The PDK used here is ASAP7 with modified .lib files: the timing, capacitance and power values were changed, while the .lef, .gds and wire RC files are unchanged. All results below are for the modified .lib, and differ from what the original PDK gives.

$ cat config.mk
export PLATFORM = asap7
export DESIGN_NAME = sccb_clk_gen
export DESIGN_NICKNAME = d
export VERILOG_FILES = /design/src/rtl/sccb_clk_gen.sv
export SDC_FILE = /design/constraint.sdc
export NUM_CORES = 1
export LEC_CHECK = 0
export BUFFER_PORTS_ARGS = -buffer_cell BUFx2_ASAP7_75t_R
export CAP_MARGIN = 20
export CORE_ASPECT_RATIO = 1.4
export CORE_UTILIZATION = 45
export CORNER = WC
export CTS_CLUSTER_SIZE = 14
export DETAILED_ROUTE_END_ITERATION = 8
export GPL_TIMING_DRIVEN = 0
export SLEW_MARGIN = 20
export SYNTH_ARGS = -nofsm -noshare
export SYNTH_HDL_FRONTEND = slang
export SYNTH_SLANG_ARGS = --single-unit
export WC_NLDM_LIB_FILES = /design/modified/asap7sc7p5t_AO_RVT_SS_nldm_211120.lib /design/modified/asap7sc7p5t_INVBUF_RVT_SS_nldm_220122.lib /design/modified/asap7sc7p5t_OA_RVT_SS_nldm_211120.lib /design/modified/asap7sc7p5t_SIMPLE_RVT_SS_nldm_211120.lib /design/modified/asap7sc7p5t_SEQ_RVT_SS_nldm_220123.lib
$ cat constraint.sdc
# times in ps, capacitances in fF
create_clock -name refclk -period 2120 [get_ports refclk]
set_clock_uncertainty 5 [all_clocks]
set_input_delay 212 -clock refclk [delete_from_list [all_inputs] [get_ports refclk]]
set_output_delay 212 -clock refclk [all_outputs]
set_load 2 [all_outputs]
$ cat src/rtl/sccb_clk_gen.sv
// SCCB/I2C bit-clock generator: idle-high serial clock with fall, low-mid, rise and high-mid
// phase strobes, a run-time loadable half period, and a stop that always finishes the current half.
module sccb_clk_gen #(
  parameter int unsigned CLOCK_FREQ_MHZ = 125,
  parameter int unsigned SCCB_FREQ_KHZ  = 100,
  parameter int unsigned CNT_W          = 16
) (
  input  logic             refclk,
  input  logic             rstn,
  input  logic             en,
  input  logic             div_load,
  input  logic [CNT_W-1:0] div_half,
  output logic             sccb_clk,
  output logic             fall_stb,
  output logic             lowmid_stb,
  output logic             rise_stb,
  output logic             highmid_stb,
  output logic             busy,
  output logic             done_stb
);

  localparam int unsigned HALF_CYC = CLOCK_FREQ_MHZ * 500 / SCCB_FREQ_KHZ;

  if (64'(HALF_CYC) >= (64'd1 << CNT_W)) begin : g_half_cyc_too_wide
    $error("sccb_clk_gen: HALF_CYC does not fit in CNT_W bits");
  end

  typedef enum logic [1:0] {StIdle, StRun, StStop} state_e;

  state_e           state;
  logic [CNT_W-1:0] cnt;
  logic [CNT_W-1:0] div_reg;
  logic [CNT_W-1:0] cnt_inc;
  logic [CNT_W-1:0] mid;
  logic [CNT_W-1:0] div_clamped;
  logic             half_end;

  assign cnt_inc     = cnt + CNT_W'(1);
  assign mid         = div_reg >> 1;
  assign half_end    = (cnt == div_reg - CNT_W'(1));
  // Half periods below 2 would make an edge strobe and a mid strobe collide.
  assign div_clamped = (div_half < CNT_W'(2)) ? CNT_W'(2) : div_half;

  always_ff @(posedge refclk) begin
    if (!rstn) begin
      state       <= StIdle;
      sccb_clk    <= 1'b1;
      cnt         <= '0;
      div_reg     <= CNT_W'(HALF_CYC);
      fall_stb    <= 1'b0;
      lowmid_stb  <= 1'b0;
      rise_stb    <= 1'b0;
      highmid_stb <= 1'b0;
      busy        <= 1'b0;
      done_stb    <= 1'b0;
    end else begin
      fall_stb    <= 1'b0;
      lowmid_stb  <= 1'b0;
      rise_stb    <= 1'b0;
      highmid_stb <= 1'b0;
      done_stb    <= 1'b0;
      unique case (state)
        StIdle: begin
          cnt <= '0;
          if (div_load) div_reg <= div_clamped;
          if (en) begin
            state    <= StRun;
            sccb_clk <= 1'b0;
            fall_stb <= 1'b1;
            busy     <= 1'b1;
          end
        end
        StRun, StStop: begin
          if (half_end) begin
            cnt <= '0;
            if (state == StStop) begin
              // A pending stop wins over a same-cycle re-enable; the line is left high.
              state    <= StIdle;
              sccb_clk <= 1'b1;
              rise_stb <= ~sccb_clk;
              busy     <= 1'b0;
              done_stb <= 1'b1;
            end else begin
              sccb_clk <= ~sccb_clk;
              rise_stb <= ~sccb_clk;
              fall_stb <= sccb_clk;
              state    <= en ? StRun : StStop;
            end
          end else begin
            cnt <= cnt_inc;
            if (cnt_inc == mid) begin
              lowmid_stb  <= ~sccb_clk;
              highmid_stb <= sccb_clk;
            end
            state <= en ? StRun : StStop;
          end
        end
        default: begin
          state    <= StIdle;
          sccb_clk <= 1'b1;
          cnt      <= '0;
          busy     <= 1'b0;
        end
      endcase
    end
  end

endmodule
$ cat asap7_excerpts/config.mk
# Some lines of asap7/config.mk
# A value set with ?= is a default, which the design's own settings replace.
export DONT_USE_CELLS          = *x1p*_ASAP7* *xp*_ASAP7*
export DONT_USE_CELLS          += SDF* ICG*
export IO_PLACER_H             ?= M4
export IO_PLACER_V             ?= M5
export PLACE_DENSITY ?= 0.60
export MIN_ROUTING_LAYER       ?= M2
export MIN_CLK_ROUTING_LAYER   ?= M4
export MAX_ROUTING_LAYER       ?= M7
$ cat asap7_excerpts/tech.lef
# Some lines of asap7/lef/asap7_tech_1x_201209.lef
LAYER M2
  TYPE ROUTING ;
  DIRECTION HORIZONTAL ;
  WIDTH 0.018 ;
  PITCH 0.045 0.036 ;
END M2
LAYER M3
  TYPE ROUTING ;
  DIRECTION VERTICAL ;
  PITCH 0.036 ;
  WIDTH 0.018 ;
END M3
LAYER M4
  TYPE ROUTING ;
  DIRECTION HORIZONTAL ;
  PITCH 0.048 ;
  WIDTH 0.024 ;
END M4
LAYER M5
  TYPE ROUTING ;
  DIRECTION VERTICAL ;
  PITCH 0.048 ;
  WIDTH 0.024 ;
END M5
LAYER M6
  TYPE ROUTING ;
  DIRECTION HORIZONTAL ;
  PITCH 0.064 ;
  WIDTH 0.032 ;
END M6
LAYER M7
  TYPE ROUTING ;
  DIRECTION VERTICAL ;
  PITCH 0.064 ;
  WIDTH 0.032 ;
  TYPE ROUTING ;
  DIRECTION VERTICAL ;
END M7
# Some lines of asap7/lef/asap7sc7p5t_28_R_1x_220121a.lef
SITE asap7sc7p5t
  CLASS CORE ;
  SIZE 0.054 BY 0.270 ;
END asap7sc7p5t
$ cat asap7_excerpts/setRC.tcl
# Some lines of asap7/setRC.tcl
# kohm/um and fF/um, for estimates until the routed wires are extracted.
set_layer_rc -layer M2 -resistance 4.62311E-02 -capacitance 1.84542E-01
set_layer_rc -layer M3 -resistance 3.63251E-02 -capacitance 1.53955E-01
set_layer_rc -layer M4 -resistance 2.03083E-02 -capacitance 1.89434E-01
set_layer_rc -layer M5 -resistance 1.93005E-02 -capacitance 1.71593E-01
set_layer_rc -layer M6 -resistance 1.18619E-02 -capacitance 1.76146E-01
set_layer_rc -layer M7 -resistance 1.25311E-02 -capacitance 1.47030E-01
set_wire_rc -signal -resistance 3.23151E-02 -capacitance 1.73323E-01
set_wire_rc -clock -resistance 5.13971E-02 -capacitance 1.44549E-01
$ cat asap7_excerpts/modified/cells.lib
/* Modified .lib (not the original ASAP7 values) */
/* Excerpt of the modified library that the flow read. Cells: for some kinds of gate, the type with
   the most instances after synthesis of the first run. It also covers part of the worst setup path
   after synthesis of the first run. Delay tables are given for some arcs of that path, cut to the
   rows and columns near its slews and loads. Further tables are examples, with their first few
   index points only. All files have the units and conditions of the first. Everything else is left
   out. */
/* /design/modified/asap7sc7p5t_AO_RVT_SS_nldm_211120.lib (modified) */
library (asap7sc7p5t_AO_RVT_SS_nldm_211120) {
  delay_model : table_lookup;
  capacitive_load_unit (1,ff);
  leakage_power_unit : "1pW";
  time_unit : "1ps";
  voltage_unit : "1V";
  input_threshold_pct_fall : 50;
  input_threshold_pct_rise : 50;
  nom_voltage : 0.63;
  output_threshold_pct_fall : 50;
  output_threshold_pct_rise : 50;
  slew_lower_threshold_pct_fall : 10;
  slew_lower_threshold_pct_rise : 10;
  slew_upper_threshold_pct_fall : 90;
  slew_upper_threshold_pct_rise : 90;
  lu_table_template (delay_template_7x7_x1) {
    variable_1 : input_net_transition;
    variable_2 : total_output_net_capacitance;
  }
  cell (AO21x1_ASAP7_75t_R) {
    area : 0.08748;
    leakage_power () {
      value : 638.228;
    }
    pin (Y) {
      direction : output;
      function : "(A1 * A2) + (B)";
      timing () {
        related_pin : "A1";
        timing_sense : positive_unate;
        timing_type : combinational;
        cell_rise (delay_template_7x7_x1) {
          index_1 ("5, 10");
          index_2 ("0.72, 1.44");
          values ( \
            "33.852, 41.0554", \
            "35.5843, 42.792" \
          );
        }
      }
    }
    pin (A1) {
      direction : input;
      capacitance : 0.648278;
    }
    pin (A2) {
      direction : input;
      capacitance : 0.665598;
    }
    pin (B) {
      direction : input;
      capacitance : 0.666718;
    }
  }
}
/* /design/modified/asap7sc7p5t_INVBUF_RVT_SS_nldm_220122.lib (modified) */
library (asap7sc7p5t_INVBUF_RVT_SS_nldm_211120) {
  lu_table_template (delay_template_7x7_x1) {
    variable_1 : input_net_transition;
    variable_2 : total_output_net_capacitance;
  }
  cell (BUFx2_ASAP7_75t_R) {
    area : 0.0729;
    leakage_power () {
      value : 754.36;
    }
    pin (Y) {
      direction : output;
      function : "A";
    }
    pin (A) {
      direction : input;
      capacitance : 0.612865;
    }
  }
  cell (BUFx3_ASAP7_75t_R) {
    area : 0.08748;
    pin (Y) {
      direction : output;
      function : "A";
      timing () {
        related_pin : "A";
        timing_sense : positive_unate;
        timing_type : combinational;
        cell_fall (delay_template_7x7_x1) {
          index_1 ("10, 20, 40");
          index_2 ("5.76, 11.52");
          values ( \
            "36.5226, 46.8147", \
            "40.3043, 50.605", \
            "47.4611, 57.7576" \
          );
        }
      }
    }
    pin (A) {
      direction : input;
      capacitance : 0.711125;
    }
  }
  cell (INVx1_ASAP7_75t_R) {
    area : 0.04374;
    leakage_power () {
      value : 473.796;
    }
    pin (Y) {
      direction : output;
      function : "!A";
      timing () {
        related_pin : "A";
        timing_sense : negative_unate;
        timing_type : combinational;
        cell_rise (delay_template_7x7_x1) {
          index_1 ("5, 10, 20");
          index_2 ("0.72, 1.44, 2.88");
          values ( \
            "12.122, 17.8404, 29.132", \
            "14.2807, 20.0386, 31.3431", \
            "18.5562, 24.4351, 35.765" \
          );
        }
      }
    }
    pin (A) {
      direction : input;
      capacitance : 0.781334;
    }
  }
}
/* /design/modified/asap7sc7p5t_OA_RVT_SS_nldm_211120.lib (modified) */
library (asap7sc7p5t_OA_RVT_SS_nldm_211120) {
  lu_table_template (delay_template_7x7_x1) {
    variable_1 : input_net_transition;
    variable_2 : total_output_net_capacitance;
  }
  cell (OA211x2_ASAP7_75t_R) {
    area : 0.11664;
    leakage_power () {
      value : 875.441;
    }
    pin (Y) {
      direction : output;
      function : "(A1 * B * C) + (A2 * B * C)";
      timing () {
        related_pin : "A1";
        timing_sense : positive_unate;
        timing_type : combinational;
        cell_rise (delay_template_7x7_x1) {
          index_1 ("5, 10, 20");
          index_2 ("1.44, 2.88, 5.76");
          values ( \
            "61.6693, 72.3042, 90.1062", \
            "63.9309, 74.5397, 92.3633", \
            "68.7578, 79.3976, 97.1901" \
          );
        }
      }
    }
    pin (A1) {
      direction : input;
      capacitance : 0.547547;
    }
    pin (A2) {
      direction : input;
      capacitance : 0.582498;
    }
    pin (B) {
      direction : input;
      capacitance : 0.44158;
    }
    pin (C) {
      direction : input;
      capacitance : 0.453939;
    }
  }
}
/* /design/modified/asap7sc7p5t_SIMPLE_RVT_SS_nldm_211120.lib (modified) */
library (asap7sc7p5t_SIMPLE_RVT_SS_nldm_211120) {
  lu_table_template (delay_template_7x7_x1) {
    variable_1 : input_net_transition;
    variable_2 : total_output_net_capacitance;
  }
  power_lut_template (power_template_7x7_x1) {
    variable_1 : input_transition_time;
    variable_2 : total_output_net_capacitance;
  }
  cell (AND3x1_ASAP7_75t_R) {
    area : 0.08748;
    leakage_power () {
      value : 980.07;
    }
    pin (Y) {
      direction : output;
      function : "(A * B * C)";
    }
    pin (A) {
      direction : input;
      capacitance : 0.532208;
    }
    pin (B) {
      direction : input;
      capacitance : 0.495799;
    }
    pin (C) {
      direction : input;
      capacitance : 0.495033;
    }
  }
  cell (AND4x1_ASAP7_75t_R) {
    area : 0.10206;
    pin (Y) {
      direction : output;
      function : "(A * B * C * D)";
      timing () {
        related_pin : "A";
        timing_sense : positive_unate;
        timing_type : combinational;
        cell_rise (delay_template_7x7_x1) {
          index_1 ("20, 40, 80");
          index_2 ("0.72, 1.44, 2.88");
          values ( \
            "45.1222, 52.009, 63.6559", \
            "51.2776, 58.0859, 69.6168", \
            "61.5913, 68.6283, 80.438" \
          );
        }
      }
    }
    pin (A) {
      direction : input;
      capacitance : 0.536469;
    }
    pin (B) {
      direction : input;
      capacitance : 0.495613;
    }
    pin (C) {
      direction : input;
      capacitance : 0.49209;
    }
    pin (D) {
      direction : input;
      capacitance : 0.510687;
    }
  }
  cell (AND4x2_ASAP7_75t_R) {
    area : 0.11664;
    pin (Y) {
      direction : output;
      function : "(A * B * C * D)";
      timing () {
        related_pin : "B";
        timing_sense : positive_unate;
        timing_type : combinational;
        cell_rise (delay_template_7x7_x1) {
          index_1 ("10, 20, 40");
          index_2 ("1.44, 2.88, 5.76");
          values ( \
            "54.299, 62.1554, 74.9198", \
            "56.7855, 64.6236, 77.4007", \
            "61.6988, 69.6961, 82.4029" \
          );
        }
      }
    }
    pin (A) {
      direction : input;
      capacitance : 0.53536;
    }
    pin (B) {
      direction : input;
      capacitance : 0.494841;
    }
    pin (C) {
      direction : input;
      capacitance : 0.491321;
    }
    pin (D) {
      direction : input;
      capacitance : 0.508463;
    }
  }
  cell (NAND2x1_ASAP7_75t_R) {
    area : 0.08748;
    leakage_power () {
      value : 438.557;
    }
    pin (Y) {
      direction : output;
      function : "(!A) + (!B)";
      internal_power () {
        related_pin : "B";
        rise_power (power_template_7x7_x1) {
          index_1 ("5, 10, 20");
          index_2 ("0.72, 1.44, 2.88");
          values ( \
            "0.198188, 0.204387, 0.208896", \
            "0.190048, 0.19781, 0.203186", \
            "0.183727, 0.187914, 0.195752" \
          );
        }
      }
    }
    pin (A) {
      direction : input;
      capacitance : 1.05438;
    }
    pin (B) {
      direction : input;
      capacitance : 1.05387;
    }
  }
  cell (NAND3x1_ASAP7_75t_R) {
    area : 0.16038;
    pin (Y) {
      direction : output;
      function : "(!A) + (!B) + (!C)";
      timing () {
        related_pin : "B";
        timing_sense : negative_unate;
        timing_type : combinational;
        cell_rise (delay_template_7x7_x1) {
          index_1 ("40, 80");
          index_2 ("0.72, 1.44, 2.88");
          values ( \
            "40.0518, 46.9519, 59.5974", \
            "54.1678, 63.3679, 79.0589" \
          );
        }
      }
    }
    pin (A) {
      direction : input;
      capacitance : 1.37404;
    }
    pin (B) {
      direction : input;
      capacitance : 1.33507;
    }
    pin (C) {
      direction : input;
      capacitance : 1.27598;
    }
  }
  cell (NOR2x1_ASAP7_75t_R) {
    area : 0.08748;
    leakage_power () {
      value : 919.72;
    }
    pin (Y) {
      direction : output;
      function : "(!A * !B)";
      timing () {
        related_pin : "A";
        timing_sense : negative_unate;
        timing_type : combinational;
        cell_rise (delay_template_7x7_x1) {
          index_1 ("5, 10");
          index_2 ("0.72, 1.44, 2.88");
          values ( \
            "20.917, 27.8922, 41.6903", \
            "23.3652, 30.3921, 44.2469" \
          );
        }
      }
    }
    pin (A) {
      direction : input;
      capacitance : 1.11884;
    }
    pin (B) {
      direction : input;
      capacitance : 1.13723;
    }
  }
  cell (OR3x1_ASAP7_75t_R) {
    area : 0.08748;
    leakage_power () {
      value : 841.218;
    }
    pin (Y) {
      direction : output;
      function : "(A) + (B) + (C)";
    }
    pin (A) {
      direction : input;
      capacitance : 0.708441;
    }
    pin (B) {
      direction : input;
      capacitance : 0.659065;
    }
    pin (C) {
      direction : input;
      capacitance : 0.659737;
    }
  }
  cell (OR4x1_ASAP7_75t_R) {
    area : 0.10206;
    pin (Y) {
      direction : output;
      function : "(A) + (B) + (C) + (D)";
      timing () {
        related_pin : "D";
        timing_sense : positive_unate;
        timing_type : combinational;
        cell_fall (delay_template_7x7_x1) {
          index_1 ("20, 40, 80");
          index_2 ("0.72, 1.44");
          values ( \
            "82.9899, 91.7718", \
            "87.4196, 96.2118", \
            "95.0397, 103.944" \
          );
        }
      }
    }
    pin (A) {
      direction : input;
      capacitance : 0.714645;
    }
    pin (B) {
      direction : input;
      capacitance : 0.657745;
    }
    pin (C) {
      direction : input;
      capacitance : 0.65255;
    }
    pin (D) {
      direction : input;
      capacitance : 0.67718;
    }
  }
  cell (OR5x1_ASAP7_75t_R) {
    area : 0.11664;
    pin (Y) {
      direction : output;
      function : "(A) + (B) + (C) + (D) + (E)";
      timing () {
        related_pin : "C";
        timing_sense : positive_unate;
        timing_type : combinational;
        cell_fall (delay_template_7x7_x1) {
          index_1 ("20, 40, 80, 160");
          index_2 ("0.72, 1.44, 2.88, 5.76");
          values ( \
            "97.4794, 107.3, 122.829, 148.017", \
            "102.183, 112.034, 127.574, 152.683", \
            "111.219, 121.137, 136.649, 161.697", \
            "124.005, 134.365, 150.62, 176.319" \
          );
        }
      }
    }
    pin (A) {
      direction : input;
      capacitance : 0.623145;
    }
    pin (B) {
      direction : input;
      capacitance : 0.560813;
    }
    pin (C) {
      direction : input;
      capacitance : 0.55882;
    }
    pin (D) {
      direction : input;
      capacitance : 0.560471;
    }
    pin (E) {
      direction : input;
      capacitance : 0.608454;
    }
  }
  cell (XNOR2x2_ASAP7_75t_R) {
    area : 0.16038;
    leakage_power () {
      value : 1311.98;
    }
    pin (Y) {
      direction : output;
      function : "(A * B) + (!A * !B)";
      timing () {
        related_pin : "A";
        timing_sense : positive_unate;
        timing_type : combinational;
        when : "B";
        cell_rise (delay_template_7x7_x1) {
          index_1 ("5, 10");
          index_2 ("1.44, 2.88, 5.76");
          values ( \
            "49.9501, 59.1685, 75.0961", \
            "52.0231, 61.2447, 77.1739" \
          );
        }
      }
      internal_power () {
        related_pin : "B";
        when : "!A";
        rise_power (power_template_7x7_x1) {
          index_1 ("5, 10");
          index_2 ("1.44, 2.88");
          values ( \
            "0.660403, 0.669825", \
            "0.65436, 0.663584" \
          );
        }
      }
    }
    pin (A) {
      direction : input;
      capacitance : 1.14578;
    }
    pin (B) {
      direction : input;
      capacitance : 1.09066;
    }
  }
}
/* /design/modified/asap7sc7p5t_SEQ_RVT_SS_nldm_220123.lib (modified) */
library (asap7sc7p5t_SEQ_RVT_SS_nldm_220123) {
  lu_table_template (delay_template_7x7) {
    variable_1 : input_net_transition;
    variable_2 : total_output_net_capacitance;
  }
  power_lut_template (passive_power_template_7x1) {
    variable_1 : input_transition_time;
  }
  cell (DFFHQNx1_ASAP7_75t_R) {
    area : 0.2916;
    leakage_power () {
      value : 1259.3;
    }
    pin (QN) {
      direction : output;
      function : "IQN";
      timing () {
        related_pin : "CLK";
        timing_sense : non_unate;
        timing_type : rising_edge;
        cell_fall (delay_template_7x7) {
          index_1 ("5, 10, 20");
          index_2 ("2.88, 5.76");
          values ( \
            "102.072, 123.587", \
            "104.131, 125.651", \
            "108.209, 129.739" \
          );
        }
      }
    }
    pin (CLK) {
      direction : input;
      capacitance : 0.638692;
      internal_power () {
        when : "(!D * !QN)";
        fall_power (passive_power_template_7x1) {
          index_1 ("5, 10");
          values ( \
            "0.482893, 0.480643" \
          );
        }
      }
    }
    pin (D) {
      direction : input;
      capacitance : 0.750358;
    }
    ff (IQN,IQNN) {
      clocked_on : "CLK";
      next_state : "!D";
    }
  }
}
# results with the modified .lib
======== Word-level counts from Yosys, hierarchy flattened ========
Cells that the tools add are included.
cells by class
  add/sub/neg operators ................... 2
  multipliers ............................. 0
  divide/modulo/power cells ............... 0
  $lt $le $gt $ge ......................... 1
  equal/unequal tests ..................... 7
  shifts and indexed selects .............. 0
  mux-type cells .......................... 19
  bitwise operators ....................... 4
  reduce and logical (&&, ||, !) cells .... 8
operators by type and width
  operator               count
  $add 16x1->16 const B  1
  $eq 16x15->1           1
  $eq 16x16->1           1
  $lt 16x2->1 const B    1
  $mux 16                1
  $sub 16x1->16 const B  1
  $mux 1                 10
  $mux 2                 4
  $ne 2x2->1 const B     3
  $pmux 1 s2             3
  $reduce_and 3->1       2
  $not 1->1              4
  $pmux 2 s2             1
  $reduce_and 2->1       2
  $reduce_or 4->1        1
  $reduce_or 3->1        1
  $eq 2x1->1 const B     1
  $eq 2x2->1 const B     1
  $logic_not 2->1        1
  $reduce_or 2->1        1
word-level totals
  flip-flop bits (word level) ............. 41
  latch bits .............................. 0
  bits in writable memories ............... 0
  ROM bits ................................ 0
  bits of input ports ..................... 20
  word-level logic and storage cells ...... 51
  memories kept ........................... 0

======== Logic depth before layout (Yosys ltp) ========
Gate-level depths: netlist of the first run.
  depth after elaboration ................. 4
  mapped depth ............................ 10
  mapped depth without buffers ............ 7

======== Least setup slack after synthesis of the first run ========
No wires, ideal clock.
  path type ............................... flip-flop to flip-flop
  from .................................... reg cnt[2]
  to ...................................... reg highmid_stb
  setup time .............................. 33.9 ps
  arrival ................................. 754.8 ps
  setup slack ............................. 1326.3 ps
  stages on the path, launching flop included .. 9
  path buffers ............................ 1
  cell sequence ........................... DFFHQNx1 > OR5x1 > BUFx3 > OR5x1 > OR3x1 > OR4x1 > NAND3x1 > AND4x1 > AND4x2
on the way
  cells in the longest elaborated chain, start to end .. 4
  elaborated cells on any way between the ends .. 5
ends and longest elaborated chain
  what                           line  source
  from (decl)                    31    logic [CNT_W-1:0] cnt;
  from (signal assigned)         90    cnt <= cnt_inc;
  $add 16x1->16                  38    assign cnt_inc = cnt + CNT_W'(1);
  $eq 16x15->1                   91    if (cnt_inc == mid) begin
  $not 1->1 (no line)            --
  $reduce_or 4->1 (no line) (*)  --
  to (signal assigned)           93    highmid_stb <= sccb_clk;
  to (decl)                      17    output logic highmid_stb,
Mark *: on every way between the ends. The rest lies on a longest branch, timed or not.
A chain may end at the register's enable or synchronous reset.

======== Final worst setup path of the first run ========
  from .................................... reg cnt[15]
  to ...................................... reg cnt[4]
on the way
  cells in the longest elaborated chain, start to end .. 2
ends and longest elaborated chain
  what                       line  source
  $eq 16x16->1               40    assign half_end = (cnt == div_reg - CNT_W'(1));
  $reduce_or 3->1 (no line)  --
No other way between the ends.

======== Use of the excerpt's cells after synthesis of the first run ========
cells by type
  cell type                      count  area of all instances (um^2)
  DFFHQNx1                       41     11.956
  NAND2x1                        33     2.887
  INVx1                          33     1.443
  AND3x1                         29     2.537
  XNOR2x2                        26     4.170
  BUFx2                          22     1.604
  OR3x1                          18     1.575
  AO21x1                         14     1.225
  OA211x2                        12     1.400
  AND4x1                         9      0.919
  OR5x1                          8      0.933
  NOR2x1                         8      0.700
  OR4x1                          7      0.714
  NAND3x1                        2      0.321
  AND4x2                         2      0.233
  BUFx3                          1      0.087
  types not in the excerpt (17)  76     9.258
  total                          341    41.961

======== Worst setup path after synthesis of the first run, arc by arc ========
No wires, ideal clock.
start of the path
  path type ............................... flip-flop to flip-flop
  clock arrival at the launching flip-flop .. 0.0 ps
arcs
  cell type  arc        edge in and out  input transition (ps)  fanout  load capacitance (fF)  arc delay (ps)  arrival at the output (ps)
  DFFHQNx1   CLK to QN  rise to fall     0.0                    5       4.85                   114.7           114.7
  OR5x1      C to Y     fall to fall     82.8                   1       0.71                   111.5           226.3
  BUFx3      A to Y     fall to fall     37.2                   10      7.42                   49.4            275.7
  OR5x1      C to Y     fall to fall     32.9                   6       4.51                   140.2           415.9
  OR3x1      C to Y     fall to fall     90.5                   3       2.29                   94.7            510.6
  OR4x1      D to Y     fall to fall     50.0                   1       1.29                   96.2            606.9
  NAND3x1    B to Y     fall to rise     41.3                   1       0.54                   38.7            645.6
  AND4x1     A to Y     rise to rise     40.8                   2       0.99                   54.0            699.6
  AND4x2     B to Y     rise to rise     28.8                   1       0.75                   55.2            754.8
end of the path
  arrival ................................. 754.8 ps
  data required time ...................... 2081.1 ps
  setup slack ............................. 1326.3 ps

# results with the modified .lib
==> results of run 1 <==
-- cell usage in the layout, fill, tap and decap left out, drive strengths merged, types with 3 or more instances in the layout --
| cell | netlist | layout |
|---|---|---|
| AND4 | 11 | 11 |
| OR5 | 8 | 8 |
| AO21 | 14 | 14 |
| INV | 33 | 35 |
| XNOR2 | 26 | 26 |
| OR4 | 7 | 7 |
| AND3 | 29 | 29 |
| NOR2 | 8 | 8 |
| NAND2 | 33 | 33 |
| OR3 | 18 | 18 |
| AND2 | 12 | 12 |
| AOI21 | 10 | 10 |
| OA21 | 6 | 6 |
| OA211 | 12 | 12 |
| AND5 | 4 | 4 |
| BUF | 25 | 57 |
| OAI21 | 9 | 9 |
| DFFHQN | 41 | 41 |
| XOR2 | 12 | 12 |
| AO221 | 3 | 3 |
| OR2 | 9 | 9 |
-- worst max-delay path by stage --
| stage | startpoint | to | slack, ps | depth (start not counted) |
|---|---|---|---|---|
| after global routing | cnt[15] | cnt[4] | 1239 | 8 |
| after floorplan | cnt[2] | highmid_stb | 1326 | 8 |
| after global placement | cnt[15] | cnt[4] | 1268 | 8 |
| after CTS | cnt[15] | cnt[4] | 1256 | 8 |
| after detailed placement | cnt[15] | cnt[4] | 1267 | 8 |
| final | cnt[15] | cnt[4] | 1268 | 8 |
-- synthesized netlist by cell type (2+ instances only) --
cell type	count
DFFHQNx1	41
INVx1	33
NAND2x1	33
AND3x1	29
XNOR2x2	26
BUFx2	22
OR3x1	18
AO21x1	14
AND2x2	12
OA211x2	12
XOR2x2	12
AOI21x1	10
AND4x1	9
OAI21x1	9
OR2x2	9
NOR2x1	8
OR5x1	8
OR4x1	7
OA21x2	6
AND5x1	4
AO221x1	3
AND4x2	2
AO211x2	2
AO32x1	2
NAND3x1	2
-- layout make-up --
class | instances | share of cell area, %
sequential | 41 | 25.4
tap | 84 | 5.20
buffer | 25 | 4.15
clock buffer | 6 | 1.30
timing repair buffer | 26 | 4.02
clock inverter | 2 | 0.372
multi-input combinational | 242 | 56.5
inverter | 33 | 3.07
-- power groups by stage --
stage,sequential [µW],combinational [µW],clock (µW)
after global routing,21.1,12.6,14.2
after CTS,21.1,12.2,13.7
final,21.0,12.1,13.5
after detailed placement,21.9,12.1,0
after floorplan,21.7,10.4,0
after global placement,21.9,12.1,0
-- metrics by stage --
| stage | utilization (%) | cell area [µm²] |
|---|---|---|
| floorplan | - | 42.0 |
| global placement | 50.4 | 46.3 |
| detailed placement | 50.4 | 46.3 |
| CTS | 51.3 | 47.1 |
| global route | 51.3 | 47.1 |
| finish | 51.3 | 47.1 |
-- critical path, delay by kind of cell (launching register included) --
kind                   cells  cell delay, ps
XOR/XNOR                   1             127
flip-flops                 1             127
AND/OR/NAND/NOR            5             435
AO/OA/AOI/OAI              1              74
buffers and inverters      1              75
-- kinds of logic after synthesis --
| family | after synthesis | share of synthesized area, % |
|---|---|---|
| XOR/XNOR | 38 | 14.5 |
| flip-flops | 41 | 28.5 |
| buffers and inverters | 58 | 8.10 |
| AND/OR/NAND/NOR | 142 | 31.7 |
| AO/OA/AOI/OAI | 62 | 17.2 |
-- layer usage --
metal  part of all wire (%)  vias up
M1                        -     1245
M7                        0        -
M5                      3.2        0
M3                       52      103
M2                       39     1590
M4                      5.7       18
M6                        0        0
==> flow_metrics.tcl, run 1 <==
set metrics [dict create \
    synth-seq-area-share_pct 28.5 \
    drt_iter0_drc 53 \
    cp.arrival_ps 934 \
    grt_pass1_wl_um 1360 \
    r2r-start "cnt[15]" \
    cts_tree "done" \
    hold_depth 1 \
    drc 0 \
    m4WireLength_um 48 \
    power_density_mw_per_mm2 990 \
    htreeDepth 2 \
    dr_total_vias 2956 \
    start_util_pct 45.7 \
    clk_pin_slew_ps 49 \
    top_level_ports 27 \
    critPathCaptureType "flop" \
    busiest_layer "M3" \
    power_frac_clock_pct 28.9 \
    synth_ff_type "DFFHQNx1" \
    dp_cells 451 \
    post-cts-setup-buffers 0 \
    layout-drive-gt1-share_pct 37.9 \
    synth_top_cell_by_area "DFFHQNx1" \
    max_cap_violations 0 \
    worstPathMaxFanout 10 \
    m2_usage_pct 16.6 \
    num_antenna_cells 0 \
    setup_ws_ps 1268 \
    fin_crit_sh_pct 40.2 \
    grt_pass1_vias 2908 \
    port_buffers 26 \
    swShare_pct 31.2 \
    max_slew_margin_pct 60.8 \
    whs_ps 126 \
    m2Wirelength_um 325 \
    avgViaCountPerCell 6.44 \
    required_ps 2202 \
    place.gp.congestion 0.542 \
    status "completed" \
    ff_latch_area_um2 12.0 \
    gr-total-overflow 0 \
    period_needed_ps 852 \
    fin_nets 394 \
    yosys_warnings 1 \
    fmax_mhz 1170 \
    grt_util_m3_pct 17.0 \
    cts_buffers 5 \
    num_rows 42 \
    clock_sinks 41 \
    ys_types 33 \
    pwr-share-comb_pct 26.0 \
    clockBufferDepth 2 \
    sequentialPowerShare_pct 45.1 \
    power.switching_uw 14.5 \
    cts-hold-fix-buffers 0 \
    grt_usage_pct 7.92 \
    tightest_slew_ps 125 \
    tns_ps 0 \
    clk-insertion-delay-late_ps 93 \
    hold_end "lowmid_stb" \
    reg2reg_to "cnt[4]" \
    wl_per_cell_um 1.82 \
    die_w_um 10.2 \
    synth_area_leaders "DFFHQNx1 (28%), XNOR2x2 (9.9%), NAND2x1 (6.9%), AND3x1 (6.0%), XOR2x2 (4.6%)" \
    core_area_um2 91.9 \
    start_kind "flop" \
    r2r_cells 8 \
    synthArstFlopShare_pct 0 \
    dp_hpwl_um 658 \
    crit_path_max_incr_delay_ps 127 \
    cellInternalPower_uw 31.8 \
    mappedNetlistArea_um2 42.0 \
    fillers 517 \
    slew_violations 0 \
    vdd_ir_drop_max_mv 0.428 \
    yosys.area.top_type_share_pct 28.5 \
    finalHoldViolations 0 \
    cpMaxStageDelayCell "XNOR2x2" \
    syn_to_final_growth_pct 12.2 \
    p_leak_uw 0.266 \
    min-delay-start "sccb_clk" \
    ys_seq_elements 41 \
    multi_input_area_um2 26.6 \
    grt_max_degree 14 \
    final-instance-count-excl-fill 459 \
    min_path_type "flop to flop" \
    die_h_um 13.4 \
    critPathKind "flop to flop" \
    wl_um 837 \
    total_power_uw 46.6 \
    netlist_instances 341 \
    dieArea_um2 136 \
    root_buffer "BUFx4" \
    worstPathCellList "XNOR2x2 -> OR3x1 -> AO221x1 -> OR5x1 -> OR5x1 -> BUFx2 -> NAND2x1 -> NOR2x1" \
    setup_viol 0 \
    pre_cts_ws_ps 1267 \
    m4_usage_pct 2.23 \
    synth.avg_cell_area_um2 0.123 \
    final_antenna_net_count 0 \
    first_pass_iters 3 \
    rsz0062_at_grt "no" \
    synthesis.nets 361 \
    critical_path.most_common_cell "OR5x1" \
    route.m3.wl_um 436 \
    r2r_slack_ps 1268 \
    cts_resized 0 \
]
Note: power is estimated with default switching activity, not from simulation.
==> run 2: changes to the inputs <==
Settings changed: PLACE_DENSITY from default to 0.67.
Clock period 2120 ps to 730 ps, I/O delays scaled along.
# results with the modified .lib
==> flow_metrics.tcl, run 2 (synthesized netlist as in run 1, its figures left out) <==
set metrics [dict create \
    clock_sinks 41 \
    grt_pass1_wl_um 1390 \
    critPathKind "flop to flop" \
    max_slew_margin_pct 61.0 \
    core_area_um2 91.9 \
    htreeDepth 2 \
    clockBufferDepth 2 \
    worstPathMaxFanout 6 \
    violations "setup timing" \
    dieArea_um2 136 \
    m4WireLength_um 50 \
    drt_iter0_drc 46 \
    cp.arrival_ps 853 \
    mostFrequentLayoutCells "BUFx2 (66), DFFHQNx1 (41), INVx1 (33)" \
    grt_pass1_vias 3068 \
    first_pass_iters 3 \
    die_h_um 13.4 \
    fillers 514 \
    gr-total-overflow 0 \
    period_needed_ps 789 \
    fin_crit_sh_pct 108 \
    min_path_type "input pin to flop" \
    p_leak_uw 0.293 \
    root_buffer "BUFx4" \
    setup_viol 16 \
    slew_violations 0 \
    avgViaCountPerCell 6.51 \
    layout-drive-gt1-share_pct 43.5 \
    place.gp.congestion 0.548 \
    multi_input_area_um2 27.0 \
    m2Wirelength_um 319 \
    die_w_um 10.2 \
    final_area_um2 50.1 \
    ff_latch_area_um2 12.0 \
    start_kind "flop" \
    dp_hpwl_um 646 \
    num_rows 42 \
    cts_buffers 5 \
    final_common_cell "BUFx2" \
    status "finished, violations left" \
    required_ps 794 \
    fmax_mhz 1270 \
    cpMaxStageDelayCell "DFFHQNx1" \
    total_power_uw 138 \
    r2r-start "cnt[3]" \
    drc 0 \
    place_area_um2 46.3 \
    setup_ws_ps -59.1 \
    min-delay-start "div_half[0]" \
    grt_usage_pct 8.04 \
    power_density_mw_per_mm2 2760 \
    wl_per_cell_um 1.77 \
    route.m3.wl_um 476 \
    worstPathCellList "OR5x1 -> BUFx3 -> OR5x1 -> BUFx3 -> OR3x1 -> OR4x1 -> NAND3x1 -> AND4x1 -> AND4x2" \
    num_antenna_cells 0 \
    tightest_slew_ps 125 \
    clk_pin_slew_ps 51 \
    r2r_slack_ps -59 \
    whs_ps 20.6 \
    clk-insertion-delay-late_ps 93 \
    rsz0062_at_grt "yes" \
    reg2reg_to "highmid_stb" \
    hold_end "div_reg[0]" \
    final_antenna_net_count 0 \
    crit_path_max_incr_delay_ps 123 \
    wl_um 867 \
    cp-startpoint "cnt[3]" \
    grt_max_degree 14 \
    fin_nets 426 \
    top_level_ports 27 \
    r2r_cells 9 \
    max_cap_violations 0 \
    final_util_pct 54.5 \
    syn_to_final_growth_pct 19.4 \
    finalHoldViolations 0 \
    port_buffers 26 \
    dr_total_vias 3197 \
    hold_depth 2 \
    start_util_pct 45.7 \
    vdd_ir_drop_max_mv 1.43 \
    critPathCaptureType "flop" \
    cts_tree "done" \
]
-- run 2: cell types whose count changed in the layout (fill, tap and decap cells not counted), sizes merged --
cell and change:
BUF +32
-- run 2: report_power, final --
group          total (µW)  internal, µW  switching, µW
Sequential           60.9          58.5           2.36
Clock                39.3          14.8           24.5
Combinational        37.8          21.2           16.4
Total                 138          94.5           43.3
-- run 2: through the flow --
stage / cells / setup WS (ps) / TNS (ps)
floorplan: 341 / -59.2 / -267
global placement: 451 / -123 / -1231
detailed placement: 451 / -126 / -1314
CTS: 485 / -56.1 / -298
global route: 491 / -73.6 / -635
finish: 491 / -59.1 / -331
-- run 2: layout make-up --
| type | instances | area share [%] |
|---|---|---|
| plain buffers | 24 | 3.90 |
| clock buffers | 6 | 1.22 |
| multi-input cells | 242 | 53.8 |
| inverters | 33 | 2.88 |
| well taps | 84 | 4.89 |
| flip-flops and latches | 41 | 23.9 |
| repair buffers | 59 | 9.08 |
| clock inverters | 2 | 0.349 |
-- run 2: per-layer routing --
layer  up-vias  track usage, %  part of all wire [%]
M1        1309               -                     -
M7           -               0                     0
M4          15            2.47                   5.8
M2        1757            15.8                    37
M3         116            18.2                    55
M6           0               0                     0
M5           0            2.23                   2.3
-- run 2: what timing repair did --
item,4_1_cts,5_1_grt
pin swaps,16,10
gates cloned,0,0
hold buffers,0,1
gates resized for setup,10,6
setup endpoints to repair,25,23
setup buffers,26,6
endpoints found under the hold margin,0,1
-- run 2: how the worst max path moves through the flow --
stage	endpoint	slack (ps)	cells after the start
6_report	highmid_stb	-59	9
5_1_grt	highmid_stb	-74	9
4_1_cts	highmid_stb	-56	10
3_5_place_dp	cnt[4]	-126	8
3_3_place_gp	cnt[4]	-123	8
2_1_floorplan	highmid_stb	-59	9
-- run 2: critical path, delay by kind of cell (launching register included) --
kind,cells,cell delay [ps]
buffers and inverters,2,84
flip-flops,1,123
AND/OR/NAND/NOR,7,551
==> run 3: changes to the inputs <==
Settings changed: SETUP_SLACK_MARGIN from default to 50.0.
# results with the modified .lib
==> flow_metrics.tcl, run 3 (synthesized netlist as in run 1, its figures left out) <==
set metrics [dict create \
    tightest_slew_ps 123 \
    grt_pass1_vias 3022 \
    min_path_type "input pin to flop" \
    max_slew_margin_pct 61.5 \
    fillers 538 \
    m2Wirelength_um 322 \
    critPathKind "flop to flop" \
    drt_iter0_drc 79 \
    start_kind "flop" \
    dr_total_vias 3184 \
    vdd_ir_drop_max_mv 1.23 \
    dieArea_um2 136 \
    rsz0062_at_grt "yes" \
    htreeDepth 2 \
    setup_viol 13 \
    cts_buffers 5 \
    clk-insertion-delay-late_ps 93 \
    ff_latch_area_um2 12.0 \
    num_rows 42 \
    p_leak_uw 0.297 \
    clock_sinks 41 \
    critPathCaptureType "flop" \
    pwr-share-comb_pct 27.4 \
    avgViaCountPerCell 6.42 \
    worstPathCellList "BUFx6f -> OR5x1 -> BUFx3 -> BUFx2 -> BUFx3 -> OR3x1 -> AO32x1 -> AOI21x1 -> AND5x1 -> AND5x1 -> AND4x2" \
    status "finished, violations left" \
    layout-drive-gt1-share_pct 43.9 \
    period_needed_ps 787 \
    place.gp.congestion 0.549 \
    cp.arrival_ps 852 \
    drc 0 \
    top_level_ports 27 \
    dp_hpwl_um 645 \
    fin_crit_sh_pct 108 \
    final_util_pct 54.9 \
    required_ps 795 \
    slew_violations 0 \
    cts_tree "done" \
    power.switching_uw 43.3 \
    clk_pin_slew_ps 51 \
    setup_ws_ps -57.0 \
    route.m3.wl_um 474 \
    root_buffer "BUFx4" \
    m4WireLength_um 54 \
    core_area_um2 91.9 \
    crit_path_max_incr_delay_ps 104 \
    gr-total-overflow 0 \
    sequentialPowerShare_pct 44.0 \
    num_antenna_cells 0 \
    violations "setup timing" \
    whs_ps 20.2 \
    first_pass_iters 4 \
    worstPathMaxFanout 5 \
    syn_to_final_growth_pct 20.2 \
    cpMaxStageDelayCell "DFFHQNx1" \
    power_density_mw_per_mm2 2740 \
    die_w_um 10.2 \
    cellInternalPower_uw 94.5 \
    final_antenna_net_count 0 \
    power_frac_clock_pct 28.6 \
    port_buffers 26 \
    mostFrequentLayoutCells "BUFx2 (68), DFFHQNx1 (41), INVx1 (33)" \
    final_common_cell "BUFx2" \
    clockBufferDepth 2 \
    grt_usage_pct 8.24 \
    start_util_pct 45.7 \
    finalHoldViolations 0 \
    grt_max_degree 14 \
    cp_top_family "simple AND/OR/NAND/NOR gates" \
    fin_nets 431 \
    wl_per_cell_um 1.78 \
    die_h_um 13.4 \
    multi_input_area_um2 26.7 \
    wl_um 881 \
    crit_buf_inv 4 \
    max_cap_violations 0 \
    swShare_pct 31.4 \
    fmax_mhz 1270 \
    grt_pass1_wl_um 1400 \
]
run 3: worst register-to-register path, stage by stage (launching register included):
cell and delay (ps):
DFFHQNx1 104, BUFx6f 36, OR5x1 96, BUFx3 39, BUFx2 38, BUFx3 41, OR3x1 85, AO32x1 88
AOI21x1 33, AND5x1 66, AND5x1 73, AND4x2 62
run 3: timing repair:
| item | in CTS | in global routing |
|---|---|---|
| setup endpoints to repair | 25 | 25 |
| setup buffers | 32 | 4 |
| hold endpoints to repair | 0 | 1 |
| gates resized for setup | 15 | 1 |
| pin swaps | 19 | 11 |
| hold buffers | 0 | 1 |
| cloned | 0 | 0 |
run 3: power groups by stage:
stage | combinational (µW) | sequential [µW] | clock, µW
finish | 37.9 | 60.7 | 39.5
global route | 39.3 | 60.9 | 40.9
CTS | 37.4 | 60.7 | 39.7
detailed placement | 34.8 | 63.4 | 0
global placement | 34.7 | 63.4 | 0
floorplan | 29.9 | 63.1 | 0
run 3: stage by stage:
stage               instance area (µm²)  setup WS (ps)  std cells  power [µW]  TNS [ps]
global route                       50.4          -70.3        496         141      -485
global placement                   46.3           -122        451        98.1     -1219
floorplan                          42.0          -59.2        341        93.0      -264
detailed placement                 46.3           -124        451        98.2     -1273
CTS                                50.0          -56.3        491         138      -434
finish                             50.4          -57.0        496         138      -232
run 3: final cells by class:
| class | instances | share of cell area [%] |
|---|---|---|
| Tap cell | 84 | 4.86 |
| Clock buffer | 6 | 1.21 |
| Buffer | 25 | 4.13 |
| Sequential cell | 41 | 23.7 |
| Clock inverter | 2 | 0.347 |
| Inverter | 33 | 2.86 |
| Multi-Input combinational cell | 242 | 53.0 |
| Timing Repair Buffer | 63 | 9.91 |
run 3: path summary, 6_finish.rpt:
kind / to / from / cells after the start / slack, ps
worst max-delay path: highmid_stb / cnt[1] / 11 / -57
worst min register to register: lowmid_stb / sccb_clk / 1 / 123
worst max register to register: highmid_stb / cnt[1] / 11 / -57
worst min-delay path: div_reg[0] / div_half[0] / 2 / 20
run 3: per-layer routing:
metal	share of wire, %	up-vias	global-route usage [%]
M1	-	1319	-
M2	37	1708	16.4
M3	54	133	18.3
M4	6.1	24	2.01
M5	3.3	0	2.97
M6	0	0	0
M7	0	-	0
